`config.mk`:
```
export PLATFORM = ihp-sg13g2
export DESIGN_NAME = pes_gccounter_param
export DESIGN_NICKNAME = d
export VERILOG_FILES = /design/src/rtl/pes_gc_pkg.sv /design/src/rtl/pes_gray2bin.sv /design/src/rtl/pes_gccounter_param.sv
export SDC_FILE = /design/constraint.sdc
export NUM_CORES = 1
export LEC_CHECK = 0
export ABC_CLOCK_PERIOD_IN_PS = 1400
export BUFFER_PORTS_ARGS = -buffer_cell sg13g2_buf_4
export CAP_MARGIN = 20
export CORE_MARGIN = 35
export CORE_UTILIZATION = 35
export DETAILED_ROUTE_END_ITERATION = 6
export GPL_ROUTABILITY_DRIVEN = 0
export PLACE_DENSITY_LB_ADDON = 0.25
export SYNTH_ARGS = -nofsm -noshare
export SYNTH_HDL_FRONTEND = slang
export SYNTH_SLANG_ARGS = --single-unit
```
`constraint.sdc`:
```
create_clock -name clk -period 1.4 [get_ports clk]
set_input_delay 0.28 -clock clk [delete_from_list [all_inputs] [get_ports clk]]
set_output_delay 0.28 -clock clk [all_outputs]
set_load 0.02 [all_outputs]
```
`src/rtl/pes_gc_pkg.sv`:
```
// Shared types and gray/binary helpers for the parametrised gray-code counter.
// The helpers work at MAX_WIDTH; narrower callers zero-extend and truncate.
package pes_gc_pkg;

  localparam int MAX_WIDTH = 32;

  // Operation selected for the counter register at the next edge.
  typedef enum logic [1:0] {
    OP_HOLD = 2'd0,
    OP_LOAD = 2'd1,
    OP_UP   = 2'd2,
    OP_DOWN = 2'd3
  } gc_op_e;

  function automatic logic [MAX_WIDTH-1:0] bin2gray(input logic [MAX_WIDTH-1:0] b);
    return b ^ (b >> 1);
  endfunction

  // Prefix XOR from the MSB down; zero upper bits leave the result unchanged.
  function automatic logic [MAX_WIDTH-1:0] gray2bin(input logic [MAX_WIDTH-1:0] g);
    logic [MAX_WIDTH-1:0] b;
    b[MAX_WIDTH-1] = g[MAX_WIDTH-1];
    for (int i = MAX_WIDTH - 2; i >= 0; i--) begin
      b[i] = b[i+1] ^ g[i];
    end
    return b;
  endfunction

endpackage

```
`src/rtl/pes_gray2bin.sv`:
```
// Combinational gray-to-binary decoder: each binary bit is the XOR of all
// gray bits at and above its position.
module pes_gray2bin #(
  parameter int WIDTH = 8
) (
  input  logic [WIDTH-1:0] i_gray,
  output logic [WIDTH-1:0] o_bin
);

  for (genvar i = 0; i < WIDTH; i++) begin : g_bit
    assign o_bin[i] = ^(i_gray >> i);
  end

endmodule

```
`src/rtl/pes_gccounter_param.sv`:
```
// Parametrised up/down gray-code counter with parallel gray load, wrap or
// saturate at the range ends, terminal-count decode and a registered wrap pulse.
module pes_gccounter_param
  import pes_gc_pkg::*;
#(
  parameter int                   WIDTH     = 8,
  parameter int                   SATURATE  = 0,
  parameter logic [MAX_WIDTH-1:0] RESET_BIN = '0
) (
  input  logic             clk,
  input  logic             reset,
  input  logic             enable,
  input  logic             up_dn,
  input  logic             load,
  input  logic [WIDTH-1:0] load_gray,
  output logic [WIDTH-1:0] gray_count,
  output logic [WIDTH-1:0] bin_count,
  output logic             tc,
  output logic             wrap
);

  localparam bit                   SAT          = (SATURATE != 0);
  localparam logic [WIDTH-1:0]     RESET_B      = RESET_BIN[WIDTH-1:0];
  localparam logic [MAX_WIDTH-1:0] RESET_G_FULL = bin2gray(MAX_WIDTH'(RESET_B));
  localparam logic [WIDTH-1:0]     RESET_G      = RESET_G_FULL[WIDTH-1:0];

  logic [WIDTH-1:0] r_bin;
  logic [WIDTH-1:0] r_gray;
  logic             r_wrap;

  logic [WIDTH-1:0] w_load_bin;
  logic [WIDTH-1:0] w_bin_next;
  logic [WIDTH-1:0] w_gray_next;
  logic             w_wrap_next;
  logic             w_at_max;
  logic             w_at_min;
  gc_op_e           w_op;

  pes_gray2bin #(
    .WIDTH (WIDTH)
  ) u_load_dec (
    .i_gray (load_gray),
    .o_bin  (w_load_bin)
  );

  assign w_at_max = &r_bin;
  assign w_at_min = ~|r_bin;

  // Load has priority over stepping; enable is ignored while loading.
  always_comb begin
    w_op = OP_HOLD;
    if (load) begin
      w_op = OP_LOAD;
    end else if (enable) begin
      w_op = up_dn ? OP_UP : OP_DOWN;
    end
  end

  always_comb begin
    w_bin_next  = r_bin;
    w_wrap_next = 1'b0;
    unique case (w_op)
      OP_LOAD: w_bin_next = w_load_bin;
      OP_UP: begin
        if (!w_at_max) begin
          w_bin_next = r_bin + WIDTH'(1);
        end else if (!SAT) begin
          w_bin_next  = '0;
          w_wrap_next = 1'b1;
        end
      end
      OP_DOWN: begin
        if (!w_at_min) begin
          w_bin_next = r_bin - WIDTH'(1);
        end else if (!SAT) begin
          w_bin_next  = '1;
          w_wrap_next = 1'b1;
        end
      end
      default: begin
        w_bin_next  = r_bin;
        w_wrap_next = 1'b0;
      end
    endcase
  end

  // Gray is encoded from the next binary value so both outputs are plain flops.
  assign w_gray_next = w_bin_next ^ (w_bin_next >> 1);

  always_ff @(posedge clk) begin
    if (!reset) begin
      r_bin  <= RESET_B;
      r_gray <= RESET_G;
      r_wrap <= 1'b0;
    end else begin
      r_bin  <= w_bin_next;
      r_gray <= w_gray_next;
      r_wrap <= w_wrap_next;
    end
  end

  assign gray_count = r_gray;
  assign bin_count  = r_bin;
  assign wrap       = r_wrap;
  assign tc         = up_dn ? w_at_max : w_at_min;

endmodule

```
# [After elaboration in Yosys (flattened, before gate mapping)]
# Index checks and enable logic that the tools add are counted.
[totals] regBits=17 wordCells=30
[op_classes] n_addsub=2 eq_ne=3 muxes=10 bitwise_logic=1 n_reduce_logical=11
[ops] operator="$reduce_xor A8 Y1" n=8
[ops] operator="$pmux W8 S3" n=1
[ops] operator="$mux W8" n=2
[ops] operator="$add A8 B1 Y8 const B" n=1
[ops] operator="$reduce_and A8 Y1" n=1
[ops] operator="$reduce_or A8 Y1" n=1
[ops] operator="$sub A8 B1 Y8 const B" n=1
[ops] operator="$xor A8 B7 Y8" n=1
[ops] operator="$eq A2 B2 Y1 const B" n=2
[ops] operator="$mux W1" n=4
[ops] operator="$mux W2" n=2
[ops] operator="$eq A2 B1 Y1 const B" n=1
[ops] operator="$pmux W1 S2" n=1
[ops] operator="$logic_not A1 Y1" n=1

# [Longest topological paths before layout]
# Gate-level depths: netlist of the first run.
[depth] depth_word=6 depth_mapped=7 ltp_nobuf=6

# [By module]
# Synthesis of the first run repeated with hierarchy kept, for this count alone.
[hier_totals] hier_cells=131 area_unflattened_um2=2104.6
[modules_own_cells] mod="pes_gccounter_param" instances=1 cells_per_inst=116 area_each_um2=1912.3 seq_area_each_um2=783.8
[modules_own_cells] mod="pes_gray2bin" instances=1 cells_per_inst=15 area_each_um2=192.3 seq_area_each_um2=0.0

# [Worst setup path before layout of the first run]
# Ideal clock, no wire load.
[synth_timing] path_type="reg2reg" start="register r_bin[0] (netlist: bin_count[0])" end="register r_gray[6] (netlist: gray_count[6])" setup_time_ps=123 t_arrival_ps=1138 path_slack_ps=139 stages_incl_launch_ff=8 path_buffers=1 period_less_slack_ps=1261 path_cell_list="dfrbpq_1 -> and4_1 -> buf_1 -> a22oi_1 -> xnor2_1 -> a221oi_1 -> xnor2_1 -> nor2_1"
[synth_via] elab_chain_len=4 word_cells_on_any_way=8 classes_between="2 x add/sub; 3 x mux; 1 x bitwise; 2 x reduce/logical"
[synth_lines] element="start: declaration" line_no="pes_gccounter_param.sv:27" source="logic [WIDTH-1:0] r_bin;"
[synth_lines] element="start signal: assignment" line_no="pes_gccounter_param.sv:96" source="r_bin <= w_bin_next;"
[synth_lines] element="$sub A8 B1 Y8, or another cell as far along" line_no="pes_gccounter_param.sv:74" source="w_bin_next = r_bin - WIDTH'(1);"
[synth_lines] element="$mux W8, on equally long branches" line_no="pes_gccounter_param.sv:73, pes_gccounter_param.sv:65"
[synth_lines] element="$pmux W8 S3 *" line_no="pes_gccounter_param.sv:62" source="unique case (w_op)"
[synth_lines] element="$xor A8 B7 Y8 *" line_no="pes_gccounter_param.sv:88" source="assign w_gray_next = w_bin_next ^ (w_bin_next >> 1);"
[synth_lines] element="end signal: assignment" line_no="pes_gccounter_param.sv:97" source="r_gray <= w_gray_next;"
[synth_lines] element="end: declaration" line_no="pes_gccounter_param.sv:28" source="logic [WIDTH-1:0] r_gray;"
# Every way passes the cells marked *; elsewhere a longest branch is shown, timed or not.
# A chain may end at the register's enable or synchronous reset.

# [Worst setup path after layout of the first run]
[layout_timing] start="register r_bin[1] (netlist: bin_count[1])" end="output tc"
[layout_via] elab_chain_len=3 word_cells_on_any_way=4 classes_between="1 x mux; 3 x reduce/logical"
[layout_lines] element="$reduce_or A8 Y1" line_no="pes_gccounter_param.sv:47" source="assign w_at_min = ~|r_bin;"
[layout_lines] element="$logic_not A1 Y1" line_no="pes_gccounter_param.sv:47"
[layout_lines] element="$mux W1 *" line_no="pes_gccounter_param.sv:105" source="assign tc = up_dn ? w_at_max : w_at_min;"
[layout_lines] element="end: declaration" line_no="pes_gccounter_param.sv:18" source="output logic tc,"
# Marked as above.

==> metrics.md, run 1 <==
| Metric | Value |
|---|---|
| Crit share post-route | `0.9422` |
| Sum of negative setup slack | `0 ns` |
| DRT iter0 DRCs | `17` |
| Seq pwr share | `0.548` |
| CTS tree | `built` |
| Postcts setup bufs | `0` |
| RSZ-0062 raised after global routing | `false` |
| Final min period | `1.319 ns` |
| CTS resizes | `0` |
| Mapped Cells | `approximately 110` |
| WL/cell | `around 24 microns` |
| IO Port Bufs | `30` |
| Max-fanout violation count | `0` |
| ANT nets after route | `0` |
| Max-Slew Margin vs Limit | `0.8891` |
| Row Count | `18` |
| First-pass GRT wire length | `5652 microns` |
| Nature of the critical path endpoint | `output port` |
| Crit-path cells | `nor4_2 -> nand3_1 -> nand2_1 -> buf_4` |
| CP peak stage delay | `approximately 0.29 ns` |
| Total number of vias | `roughly 850` |
| Mapped Area | `around 0.0018 sq mm` |
| Sequential fraction of the synthesis area | `0.4278` |
| Die ar. | `around 0.020 sq mm` |
| N_diodes | `0` |
| Sw frac | `0.2399` |
| Comb pwr share | `0.284` |
| # Taps | `0` |
| Total I/O pin count | `31` |
| Vias in the first global route | `roughly 850` |
| Primary FF master, synth | `dfrbpq_1` |
| Status | `complete, no violations` |
| Skew final | `~0.0027 ns` |
| Nets | `179` |
| Die W | `142.4 microns` |
| Critical Path AT | `around 1.0 ns` |
| CTS max path bufs | `2` |
| Area taken by multi-input logic gates | `974.3 sq um` |
| P&R area growth vs syn | `33.56%` |
| Core box area | `about 0.0049 sq mm` |
| Initial antenna violation count | `0` |
| Fillers | `305` |
| Pin count of the biggest net entering global routing | `9` |
| Worst Hold Class | `in -> reg` |
| CTS Buf Count | `5` |
| Clock slew at reported path FFs | `~0.04 ns` |
| Total Wirelength | `3907 microns` |
| Share of cells above drive strength 1 | `0.2256` |
| FF+latch count, synth | `16` |
| Initial Util | `0.3741` |
| Most frequent cells in the layout | `buf_4 (35), xnor2_1 (17), dfrbpq_1 (16), tiehi (16), nor2_1 (14)` |
| Die Span Y | `around 140 microns` |
| Critical Path Fanout Max | `6` |
| Final HPWL DP | `~3300 microns` |
| Max-slew violations | `0` |
| Reg area | `between 700 and 800 sq um` |
| Root buf cell | `buf_4` |
| GRT overflow | `0` |
| Most common cell after layout, fill and taps aside | `buf_4` |
| DRC errors left | `0` |
| Leak pwr | `~160 nW` |
| Final Hold Viols | `0` |
| Hold buffers post-CTS | `0` |
| FF-to-FF setup slack | `0.12 ns` |
| Synth cell types | `27` |
| Crit path max-delay cell type | `nor4_2` |
| Least-Margin Pin Slew | `between 0.2 and 0.3 ns` |
| Power Density | `553.4 mW/mm^2` |
| Detailed-route vias per instance | `5.195` |
| Max Cap Viol | `0` |
| CP Class | `reg -> out` |
| Crit start category | `flop` |
| Ys Warns | `1` |
| Worst-Skew Late Latency | `~0.18 ns` |
| P_sw | `around 0.33 mW` |
| Clock sink total | `16` |
| Max VDD drop | `4260 uV` |
| Cell-internal power | `1.029 mW` |
| First-pass detailed-route iteration total | `4` |
| Placed cells | `roughly 160` |
| Setup Viol. Count Final | `0` |
| Average cell area after synthesis | `~16 sq um` |
| GRT Util Overall | `0.02670` |
| CTS H-tree lvls | `2` |
| Non-Filler Instances | `between 150 and 200` |
| CP Data Required Time | `1.12 ns` |
| FMAX | `758.1 MHz` |
| Clock power share | `0.169` |
area by class of cell:
cell class / count / area share
Clock buffer: 5 / 0.02965
Timing Repair Buffer: 36 / 0.1957
Tie cell: 16 / 0.04744
Inverter: 4 / 0.008895
Multi-Input combinational cell: 87 / 0.3981
Sequential cell: 16 / 0.3202
Yosys cell counts (2+ instances only):
| cell | instances | share of area |
|---|---|---|
| nor2b_1 | 3 | 0.015 |
| a22oi_1 | 4 | 0.024 |
| buf_1 | 3 | 0.012 |
| nand3_1 | 4 | 0.020 |
| and3_1 | 2 | 0.014 |
| and2_1 | 7 | 0.035 |
| a21oi_1 | 7 | 0.035 |
| inv_1 | 4 | 0.012 |
| xor2_1 | 8 | 0.063 |
| nor3_1 | 2 | 0.0099 |
| mux2_1 | 2 | 0.020 |
| nand2_1 | 2 | 0.0079 |
| nand2b_1 | 2 | 0.0099 |
| nor2_1 | 14 | 0.055 |
| dfrbpq_1 | 16 | 0.43 |
| and4_1 | 2 | 0.016 |
| o21ai_1 | 5 | 0.025 |
| xnor2_1 | 17 | 0.13 |
worst max-delay path: cells and delay by family (launching register included):
kind / cells / cell delay, ns
simple gates: 3 / 0.51
buf+inv: 1 / 0.12
flops: 1 / 0.23
final timing paths:
kind                           start                        to  cells after the start
max          bin_count[1]$_SDFF_PN0_                        tc                      4
min                            reset   bin_count[5]$_SDFF_PN0_                      2
max reg2reg  bin_count[0]$_SDFF_PN0_  gray_count[6]$_SDFF_PN0_                      6
min reg2reg  bin_count[7]$_SDFF_PN0_           wrap$_SDFF_PN0_                      3
routing by layer:
layer | share of wire | up-vias | wire, microns | GRT usage
Metal3 | 0.41 | 4 | 1618 | 0.04235
Metal4 | 0.0038 | 0 | 15 | 0
Metal1 | - | 480 | - | -
Metal2 | 0.58 | 368 | 2273 | 0.06705
Metal5 | 0 | - | 0 | 0
power by group through the flow:
stage,clock network (mW),registers (mW),logic [mW]
after floorplan,0,0.775,0.205
after detailed placement,0,0.748,0.390
final,0.229,0.742,0.384
after CTS,0.239,0.742,0.391
after global routing,0.258,0.748,0.418
after global placement,0,0.746,0.387
through the flow:
step | total power, mW | cell area [sq um] | hold WS [ns] | utilization | setup WS (ns)
global placement | 1.133 | 2375 | 0.4585 | 0.4848 | 0.08487
detailed placement | 1.138 | 2375 | 0.4685 | 0.4848 | 0.05702
global route | 1.424 | 2448 | 0.2651 | 0.4996 | 0.003073
floorplan | 0.9804 | 1941 | 0.3665 | - | 0.1387
CTS | 1.373 | 2448 | 0.2744 | 0.4996 | 0.07850
finish | 1.355 | 2448 | 0.2759 | 0.4996 | 0.08096
logic make-up (layout without fill, tap and decap cells):
family / count (synthesis) / in the layout / share of synthesized area
buffers and inverters: 9 / 45 / 0.03664
AOI/OAI and AO/OA: 18 / 18 / 0.09894
and+or+nand+nor: 42 / 42 / 0.2149
other: 1 / 16 / 0.003961
xor gates and xnor gates: 25 / 25 / 0.1980
muxes: 2 / 2 / 0.01980
DFF: 16 / 16 / 0.4278
state kept, by name (all words and copies together) (netlist names):
name and flops:
bin_count 8, wrap 1, gray_count 7
(Power assumes the default switching activity.)
==> run 2: changes to the inputs <==
--- a/config.mk
+++ b/config.mk
@@ -13,6 +13,7 @@
 export DETAILED_ROUTE_END_ITERATION = 6
 export GPL_ROUTABILITY_DRIVEN = 0
 export PLACE_DENSITY_LB_ADDON = 0.25
+export REMOVE_ABC_BUFFERS = 1
 export SYNTH_ARGS = -nofsm -noshare
 export SYNTH_HDL_FRONTEND = slang
 export SYNTH_SLANG_ARGS = --single-unit
==> run 2 against run 1 <==
Against the previous run: hold slack improved by 0.00062 ns; maximum frequency increased by 2.4%; register-to-register slack barely moved; total power rose by 0.50%; final area up 0.37%; sequential share of layout area down 0.12 points; critical endpoint unchanged; largest cell class unchanged.
==> metrics.md, run 2 (synthesis results as in run 1) <==
| Metric | Value |
|---|---|
| Status | `complete, no violations` |
| CP endpoint | `tc` |
| Crit path from | `bin_count[2]$_SDFF_PN0_` |
| Hold buffers post-CTS | `0 (unchanged)` |
| Total I/O pin count | `31 (unchanged)` |
| WL/cell | `23.87 microns (+0.21%)` |
| IO Port Bufs | `30 (unchanged)` |
| CTS Buf Count | `5 (unchanged)` |
| Metal4 wire length | `44 microns (+190%)` |
| Reg2reg end | `gray_count[5]$_SDFF_PN0_` |
| DRC errors left | `0 (unchanged)` |
| First-pass detailed-route iteration total | `4 (unchanged)` |
| Clock slew at reported path FFs | `0.03 ns (about the same)` |
| CTS max path bufs | `2 (unchanged)` |
| Setup Viol. Count Final | `0 (unchanged)` |
| Max VDD drop | `5138 uV (+21%)` |
| FF-to-FF setup slack | `0.12 ns (about the same)` |
| CTS H-tree lvls | `2 (unchanged)` |
| Routed Metal3 length | `1541 microns (-4.8%)` |
| Row Count | `18 (unchanged)` |
| CP Class | `reg -> out` |
| Area taken by multi-input logic gates | `974.3 sq um (unchanged)` |
| Die Span Y | `142.4 microns (unchanged)` |
| # Taps | `0 (unchanged)` |
| Share of cells above drive strength 1 | `0.2303 (+0.004693)` |
| Total Wirelength | `3939 microns (+0.82%)` |
| Post-place setup slack | `0.04400 ns (-0.01302 ns)` |
| CTS tree | `built` |
| Sum of negative setup slack | `0 ns (unchanged)` |
| Number of flip-flops under the largest register name | `8 (unchanged)` |
| GRT Util Overall | `0.02715 (+0.0004451)` |
| Leak pwr | `164.4 nW (+0.10%)` |
| CP Data Required Time | `1.12 ns (about the same)` |
| Most frequent cells in the layout | `buf_4 (35), xnor2_1 (17), dfrbpq_1 (16), tiehi (16), nor2_1 (14)` |
| Crit share post-route | `0.9200 (-0.02218)` |
| Most common cell after layout, fill and taps aside | `buf_4` |
| FMAX | `776.4 MHz (+2.4%)` |
| Reg area | `783.8 sq um (unchanged)` |
| ANT nets after route | `0 (unchanged)` |
| DRT iter0 DRCs | `37 (+20)` |
| Initial antenna violation count | `0 (unchanged)` |
| Worst reg2reg path depth | `6 (unchanged)` |
| GRT overflow | `0 (unchanged)` |
| Max-fanout violation count | `0 (unchanged)` |
| N_diodes | `0 (unchanged)` |
| Max-Slew Margin vs Limit | `0.8953 (+0.006213)` |
| Nature of the critical path endpoint | `output port` |
| Detailed-route vias per instance | `5.091 (-2.0%)` |
| Critical Path AT | `1.01 ns (-0.03 ns)` |
| Clock sink total | `16 (unchanged)` |
| First-pass GRT wire length | `5767 microns (+2.0%)` |
| Die ar. | `0.02027 sq mm (unchanged)` |
| Fillers | `300 (-1.6%)` |
| Critical Path Fanout Max | `6 (unchanged)` |
| Skew final | `0.004427 ns (+0.001735 ns)` |
| Root buf cell | `buf_4` |
| Worst-Skew Late Latency | `0.18 ns (about the same)` |
| Worst Hold Class | `in -> reg` |
| Pin count of the biggest net entering global routing | `9 (unchanged)` |
| Crit start category | `flop` |
| DRT Metal2 WL | `2353 microns (+3.5%)` |
| Least-Margin Pin Slew | `0.2626 ns (-0.01558 ns)` |
| Final HPWL DP | `3365 microns (+1.3%)` |
| RSZ-0062 raised after global routing | `false` |
| Die W | `142.4 microns (unchanged)` |
| Initial Util | `0.3741 (unchanged)` |
| Max Cap Viol | `0 (unchanged)` |
| Vias in the first global route | `857 (+0.59%)` |
| Final Hold Viols | `0 (unchanged)` |
| Core box area | `0.004899 sq mm (unchanged)` |
| Total number of vias | `840 (-1.4%)` |
| P&R area growth vs syn | `34.06%` |
| Max-slew violations | `0 (unchanged)` |
| R2R Path Start | `bin_count[1]$_SDFF_PN0_` |
| Nets | `180 (+0.56%)` |
| Final setup margin | `0.1120 ns (+0.03106 ns)` |
| Power Density | `554.2 mW/mm^2 (+0.13%)` |
| Final min period | `1.288 ns (-0.03106 ns)` |
[run 2: repair_timing]
action / CTS / global route
endpoints found under the setup margin: 0 / 2
resized for setup: 0 / 0
setup buffers: 0 / 1
[run 2: final cells by class]
| class | instances | area share |
|---|---|---|
| clock buffers | 5 | 0.02954 |
| inverters | 4 | 0.008863 |
| multi-input cells | 87 | 0.3966 |
| flip-flops and latches | 16 | 0.3191 |
| tie cells | 16 | 0.04727 |
| repair buffers | 37 | 0.1987 |
[run 2: power breakdown]
part / internal (mW) / switching [mW]
Combinational: 0.196 / 0.191
Clock: 0.131 / 0.105
Sequential: 0.705 / 0.0337
Total: 1.03 / 0.329
[run 2: metrics by stage]
stage | total power [mW] | cells | util | instance area, sq um | hold slack (ns)
floorplan | 0.9718 | 123 | - | 1896 | 0.3508
global route | 1.428 | 165 | 0.5015 | 2457 | 0.2679
CTS | 1.379 | 164 | 0.5000 | 2449 | 0.2714
global placement | 1.133 | 159 | 0.4852 | 2377 | 0.4558
finish | 1.361 | 165 | 0.5015 | 2457 | 0.2765
detailed placement | 1.137 | 159 | 0.4852 | 2377 | 0.4651
[run 2: how the worst min path moves through the flow]
stage                     slack [ns]  depth (start not counted)                     from                      end
after floorplan                 0.35                          1                     load  bin_count[0]$_SDFF_PN0_
after global placement          0.46                          3  bin_count[7]$_SDFF_PN0_          wrap$_SDFF_PN0_
after detailed placement        0.47                          2                    reset  bin_count[5]$_SDFF_PN0_
after CTS                       0.27                          2                    reset  bin_count[5]$_SDFF_PN0_
after global routing            0.27                          2                    reset  bin_count[5]$_SDFF_PN0_
final                           0.28                          2                    reset  bin_count[5]$_SDFF_PN0_
[run 2: layer usage]
metal	part of all wire	GRT usage	vias up
Metal5	0	0	-
Metal3	0.39	0.04164	15
Metal4	0.011	0	0
Metal2	0.60	0.06996	341
Metal1	-	-	484
[run 2: worst max-delay path: stages (launching register included)]
cell	delay [ns]
dfrbpq_1	0.22
nor4_2	0.28
nand3_1	0.13
nand2_1	0.08
buf_4	0.12
==> run 3: changes to the inputs <==
--- a/config.mk
+++ b/config.mk
@@ -5,13 +5,12 @@
 export SDC_FILE = /design/constraint.sdc
 export NUM_CORES = 1
 export LEC_CHECK = 0
-export ABC_CLOCK_PERIOD_IN_PS = 1400
+export ABC_CLOCK_PERIOD_IN_PS = 1100
 export BUFFER_PORTS_ARGS = -buffer_cell sg13g2_buf_4
 export CAP_MARGIN = 20
 export CORE_MARGIN = 35
 export CORE_UTILIZATION = 35
 export DETAILED_ROUTE_END_ITERATION = 6
-export GPL_ROUTABILITY_DRIVEN = 0
 export PLACE_DENSITY_LB_ADDON = 0.25
 export REMOVE_ABC_BUFFERS = 1
 export SYNTH_ARGS = -nofsm -noshare
==> constraint.sdc (replaced) <==
create_clock -name clk -period 1.1 [get_ports clk]
set_input_delay 0.22 -clock clk [delete_from_list [all_inputs] [get_ports clk]]
set_output_delay 0.22 -clock clk [all_outputs]
set_load 0.02 [all_outputs]
==> run 3 against run 2 <==
Against the previous run: via count up 19%; combinational power up 50%; hold slack worse by 0.076 ns; highest routed layer unchanged; non-clock buffer count up 31; clock skew up 0.0042 ns; count of clock-buffer cells in the layout unchanged; first-iteration DRC count down 30%; final cell count up 19%; sequential cell count unchanged; the flow now finishes with violations (setup timing); global-route usage up 0.34 points.
==> metrics.md, run 3 (synthesis results as in run 1) <==
| Metric | Value |
|---|---|
| Status | `finished with violations` |
| Violated checks | `setup timing` |
| Kind of cell adding the most delay to the critical path | `compound AO/OA/AOI/OAI gates` |
| Worst Hold Class | `in -> reg` |
| Number of flip-flops under the largest register name | `8 (unchanged)` |
| Sw frac | `0.2481 (+0.006091)` |
| Top Usage Layer GRT | `Metal2` |
| Pin count of the biggest net entering global routing | `9 (unchanged)` |
| Max Cap Viol | `0 (unchanged)` |
| Die W | `142.4 microns (unchanged)` |
| CP Data Required Time | `1.17 ns (+0.05 ns)` |
| DRC errors left | `0 (unchanged)` |
| Root buf cell | `buf_4` |
| Leak pwr | `150.1 nW (-8.7%)` |
| CP peak stage delay | `0.22 ns (-0.06 ns)` |
| IO Port Bufs | `30 (unchanged)` |
| P&R area growth vs syn | `49.50%` |
| Clock slew at reported path FFs | `0.04 ns (about the same)` |
| Most frequent cells in the layout | `buf_4 (35), buf_1 (30), xnor2_1 (17)` |
| Reg area | `789.3 sq um (+0.69%)` |
| GRT overflow | `0 (unchanged)` |
| Placed cell area | `0.002567 sq mm (+8.0%)` |
| CTS max path bufs | `2 (unchanged)` |
| RSZ-0062 raised after global routing | `true` |
| Skew final | `0.008598 ns (+0.004171 ns)` |
| Row Count | `18 (unchanged)` |
| Clock sink total | `16 (unchanged)` |
| Final HPWL DP | `3745 microns (+11%)` |
| Worst-Skew Late Latency | `0.19 ns (about the same)` |
| Crit path max-delay cell type | `and4_2` |
| Crit-path cells | `and4_2 -> buf_1 -> a22oi_1 -> xnor2_1 -> a221oi_1 -> xnor2_1 -> nor2_1` |
| Routing usage on Metal3 | `0.04394 (+0.002294)` |
| Nature of the critical path endpoint | `flop` |
| Critical Path Fanout Max | `6 (unchanged)` |
| Comb pwr share | `0.321 (+0.036)` |
| First-pass detailed-route iteration total | `4 (unchanged)` |
| Max-fanout violation count | `0 (unchanged)` |
| Final Hold Viols | `0 (unchanged)` |
| Metal4 Track Usage GR | `0 (unchanged)` |
| Final setup margin | `-0.09695 ns (-0.2090 ns)` |
| Max-slew violations | `0 (unchanged)` |
| Buf+Inv Stages, Crit Path | `1 (unchanged)` |
| Crit-path most repeated cell | `xnor2_1` |
| Seq pwr share | `0.513 (-0.029)` |
| Final min period | `between 1 and 1.5 ns` |
| Total number of vias | `1000 (+19%)` |
| ANT nets after route | `0 (unchanged)` |
| CTS Buf Count | `5 (unchanged)` |
| N_diodes | `0 (unchanged)` |
| CTS H-tree lvls | `2 (unchanged)` |
| Initial antenna violation count | `0 (unchanged)` |
| CTS tree | `built` |
| Initial Util | `0.3741 (unchanged)` |
| Final Instance Area | `0.002740 sq mm (+12%)` |
| Metal2 GRT Util | `0.08225 (+0.01229)` |
| Setup Viol. Count Final | `9 (+9)` |
| Routability Congestion | `slightly below 0.5` |
| Crit share post-route | `1.088` |
| Total Wirelength | `4472 microns (+14%)` |
| FMAX | `approximately 840 MHz` |
| Die Span Y | `142.4 microns (unchanged)` |
| Total I/O pin count | `31 (unchanged)` |
| Power Density | `663.5 mW/mm^2 (+20%)` |
| Core box area | `0.004899 sq mm (unchanged)` |
| Area taken by multi-input logic gates | `999.7 sq um (+2.6%)` |
| Crit start category | `flop` |
| Detailed-route vias per instance | `5.102 (+0.22%)` |
| P_sw | `0.4510 mW (+37%)` |
| GRT Util Overall | `0.03051 (+0.003363)` |
| Clock power share | `0.166 (-0.007)` |
| Most common cell after layout, fill and taps aside | `buf_4` |
| Max-Slew Margin vs Limit | `0.9166 (+0.02129)` |
| Cell-internal power | `1.367 mW (+32%)` |
| Final Core Density | `0.5593 (+0.05778)` |
| Share of cells above drive strength 1 | `0.2755 (+0.04521)` |
| Critical Path AT | `1.27 ns (+0.26 ns)` |
| Hold buffers post-CTS | `0 (unchanged)` |
| Fillers | `287 (-4.3%)` |
| # Taps | `0 (unchanged)` |
| Nets | `211 (+17%)` |
| CP Class | `reg -> reg` |
| Vias in the first global route | `977 (+14%)` |
| Die ar. | `0.02027 sq mm (unchanged)` |
| WL/cell | `22.82 microns (-4.4%)` |
| Max VDD drop | `9002 uV (+75%)` |
| Least-Margin Pin Slew | `0.2092 ns (-0.05337 ns)` |
| DRT iter0 DRCs | `26 (-30%)` |
| First-pass GRT wire length | `6487 microns (+12%)` |
==> run 3: cell types whose count changed in the layout (fill, tap and decap cells not counted), moves of 3 or more <==
| cell | before | now |
|---|---|---|
| dfrbpq_2 | 0 | 3 |
| dfrbpq_1 | 16 | 13 |
| a21oi_1 | 7 | 4 |
| buf_1 | 6 | 30 |
| a21oi_2 | 1 | 4 |
| buf_2 | 1 | 7 |
==> run 3: timing repair <==
action | 4_1_cts | 5_1_grt
setup buffers | 6 | 3
resized for setup | 10 | 2
pin swaps | 8 | 15
setup endpoints to repair | 11 | 14
==> run 3: final cells by class <==
| class | instances | area share |
|---|---|---|
| inverter | 4 | 0.007947 |
| timing repair buffer | 68 | 0.2702 |
| multi-input combinational | 87 | 0.3649 |
| clock buffer | 5 | 0.02649 |
| tie | 16 | 0.04238 |
| sequential | 16 | 0.2881 |
==> run 3: layer usage <==
metal	up-vias	wire length, microns
Metal2	431	2706
Metal3	23	1680
Metal5	-	0
Metal1	546	-
Metal4	0	85
==> run 3: worst register-to-register path, stage by stage (launching register included) <==
cell and delay, ns:
dfrbpq_2 0.20, and4_2 0.22, buf_1 0.09, a22oi_1 0.07, xnor2_1 0.11, a221oi_1 0.20
xnor2_1 0.14, nor2_1 0.04
==> run 3: through the flow <==
step	hold slack [ns]	total power, mW	setup TNS (ns)	setup slack (ns)	instances
floorplan	0.2908	1.237	-0.4839	-0.1222	123
global placement	0.4027	1.488	-1.322	-0.1621	184
detailed placement	0.4058	1.500	-1.617	-0.1734	184
CTS	0.1989	1.834	-0.4386	-0.09255	195
global route	0.1986	1.903	-1.317	-0.1727	196
finish	0.2002	1.818	-0.5905	-0.09695	196
==> run 3: path summary, 6_finish.rpt <==
path	start	endpoint	slack (ns)	cells past startpoint
worst min register to register	bin_count[7]$_SDFF_PN0_	wrap$_SDFF_PN0_	0.54	4
worst max register to register	bin_count[0]$_SDFF_PN0_	gray_count[6]$_SDFF_PN0_	-0.1	7
worst max-delay path	bin_count[0]$_SDFF_PN0_	gray_count[6]$_SDFF_PN0_	-0.1	7
worst min-delay path	reset	bin_count[4]$_SDFF_PN0_	0.20	2
==> run 3: power groups by stage <==
stage	Clock (mW)	Combinational, mW	Sequential (mW)
floorplan	0	0.243	0.994
global placement	0	0.554	0.933
detailed placement	0	0.564	0.936
CTS	0.314	0.589	0.931
global route	0.334	0.633	0.936
finish	0.302	0.583	0.933
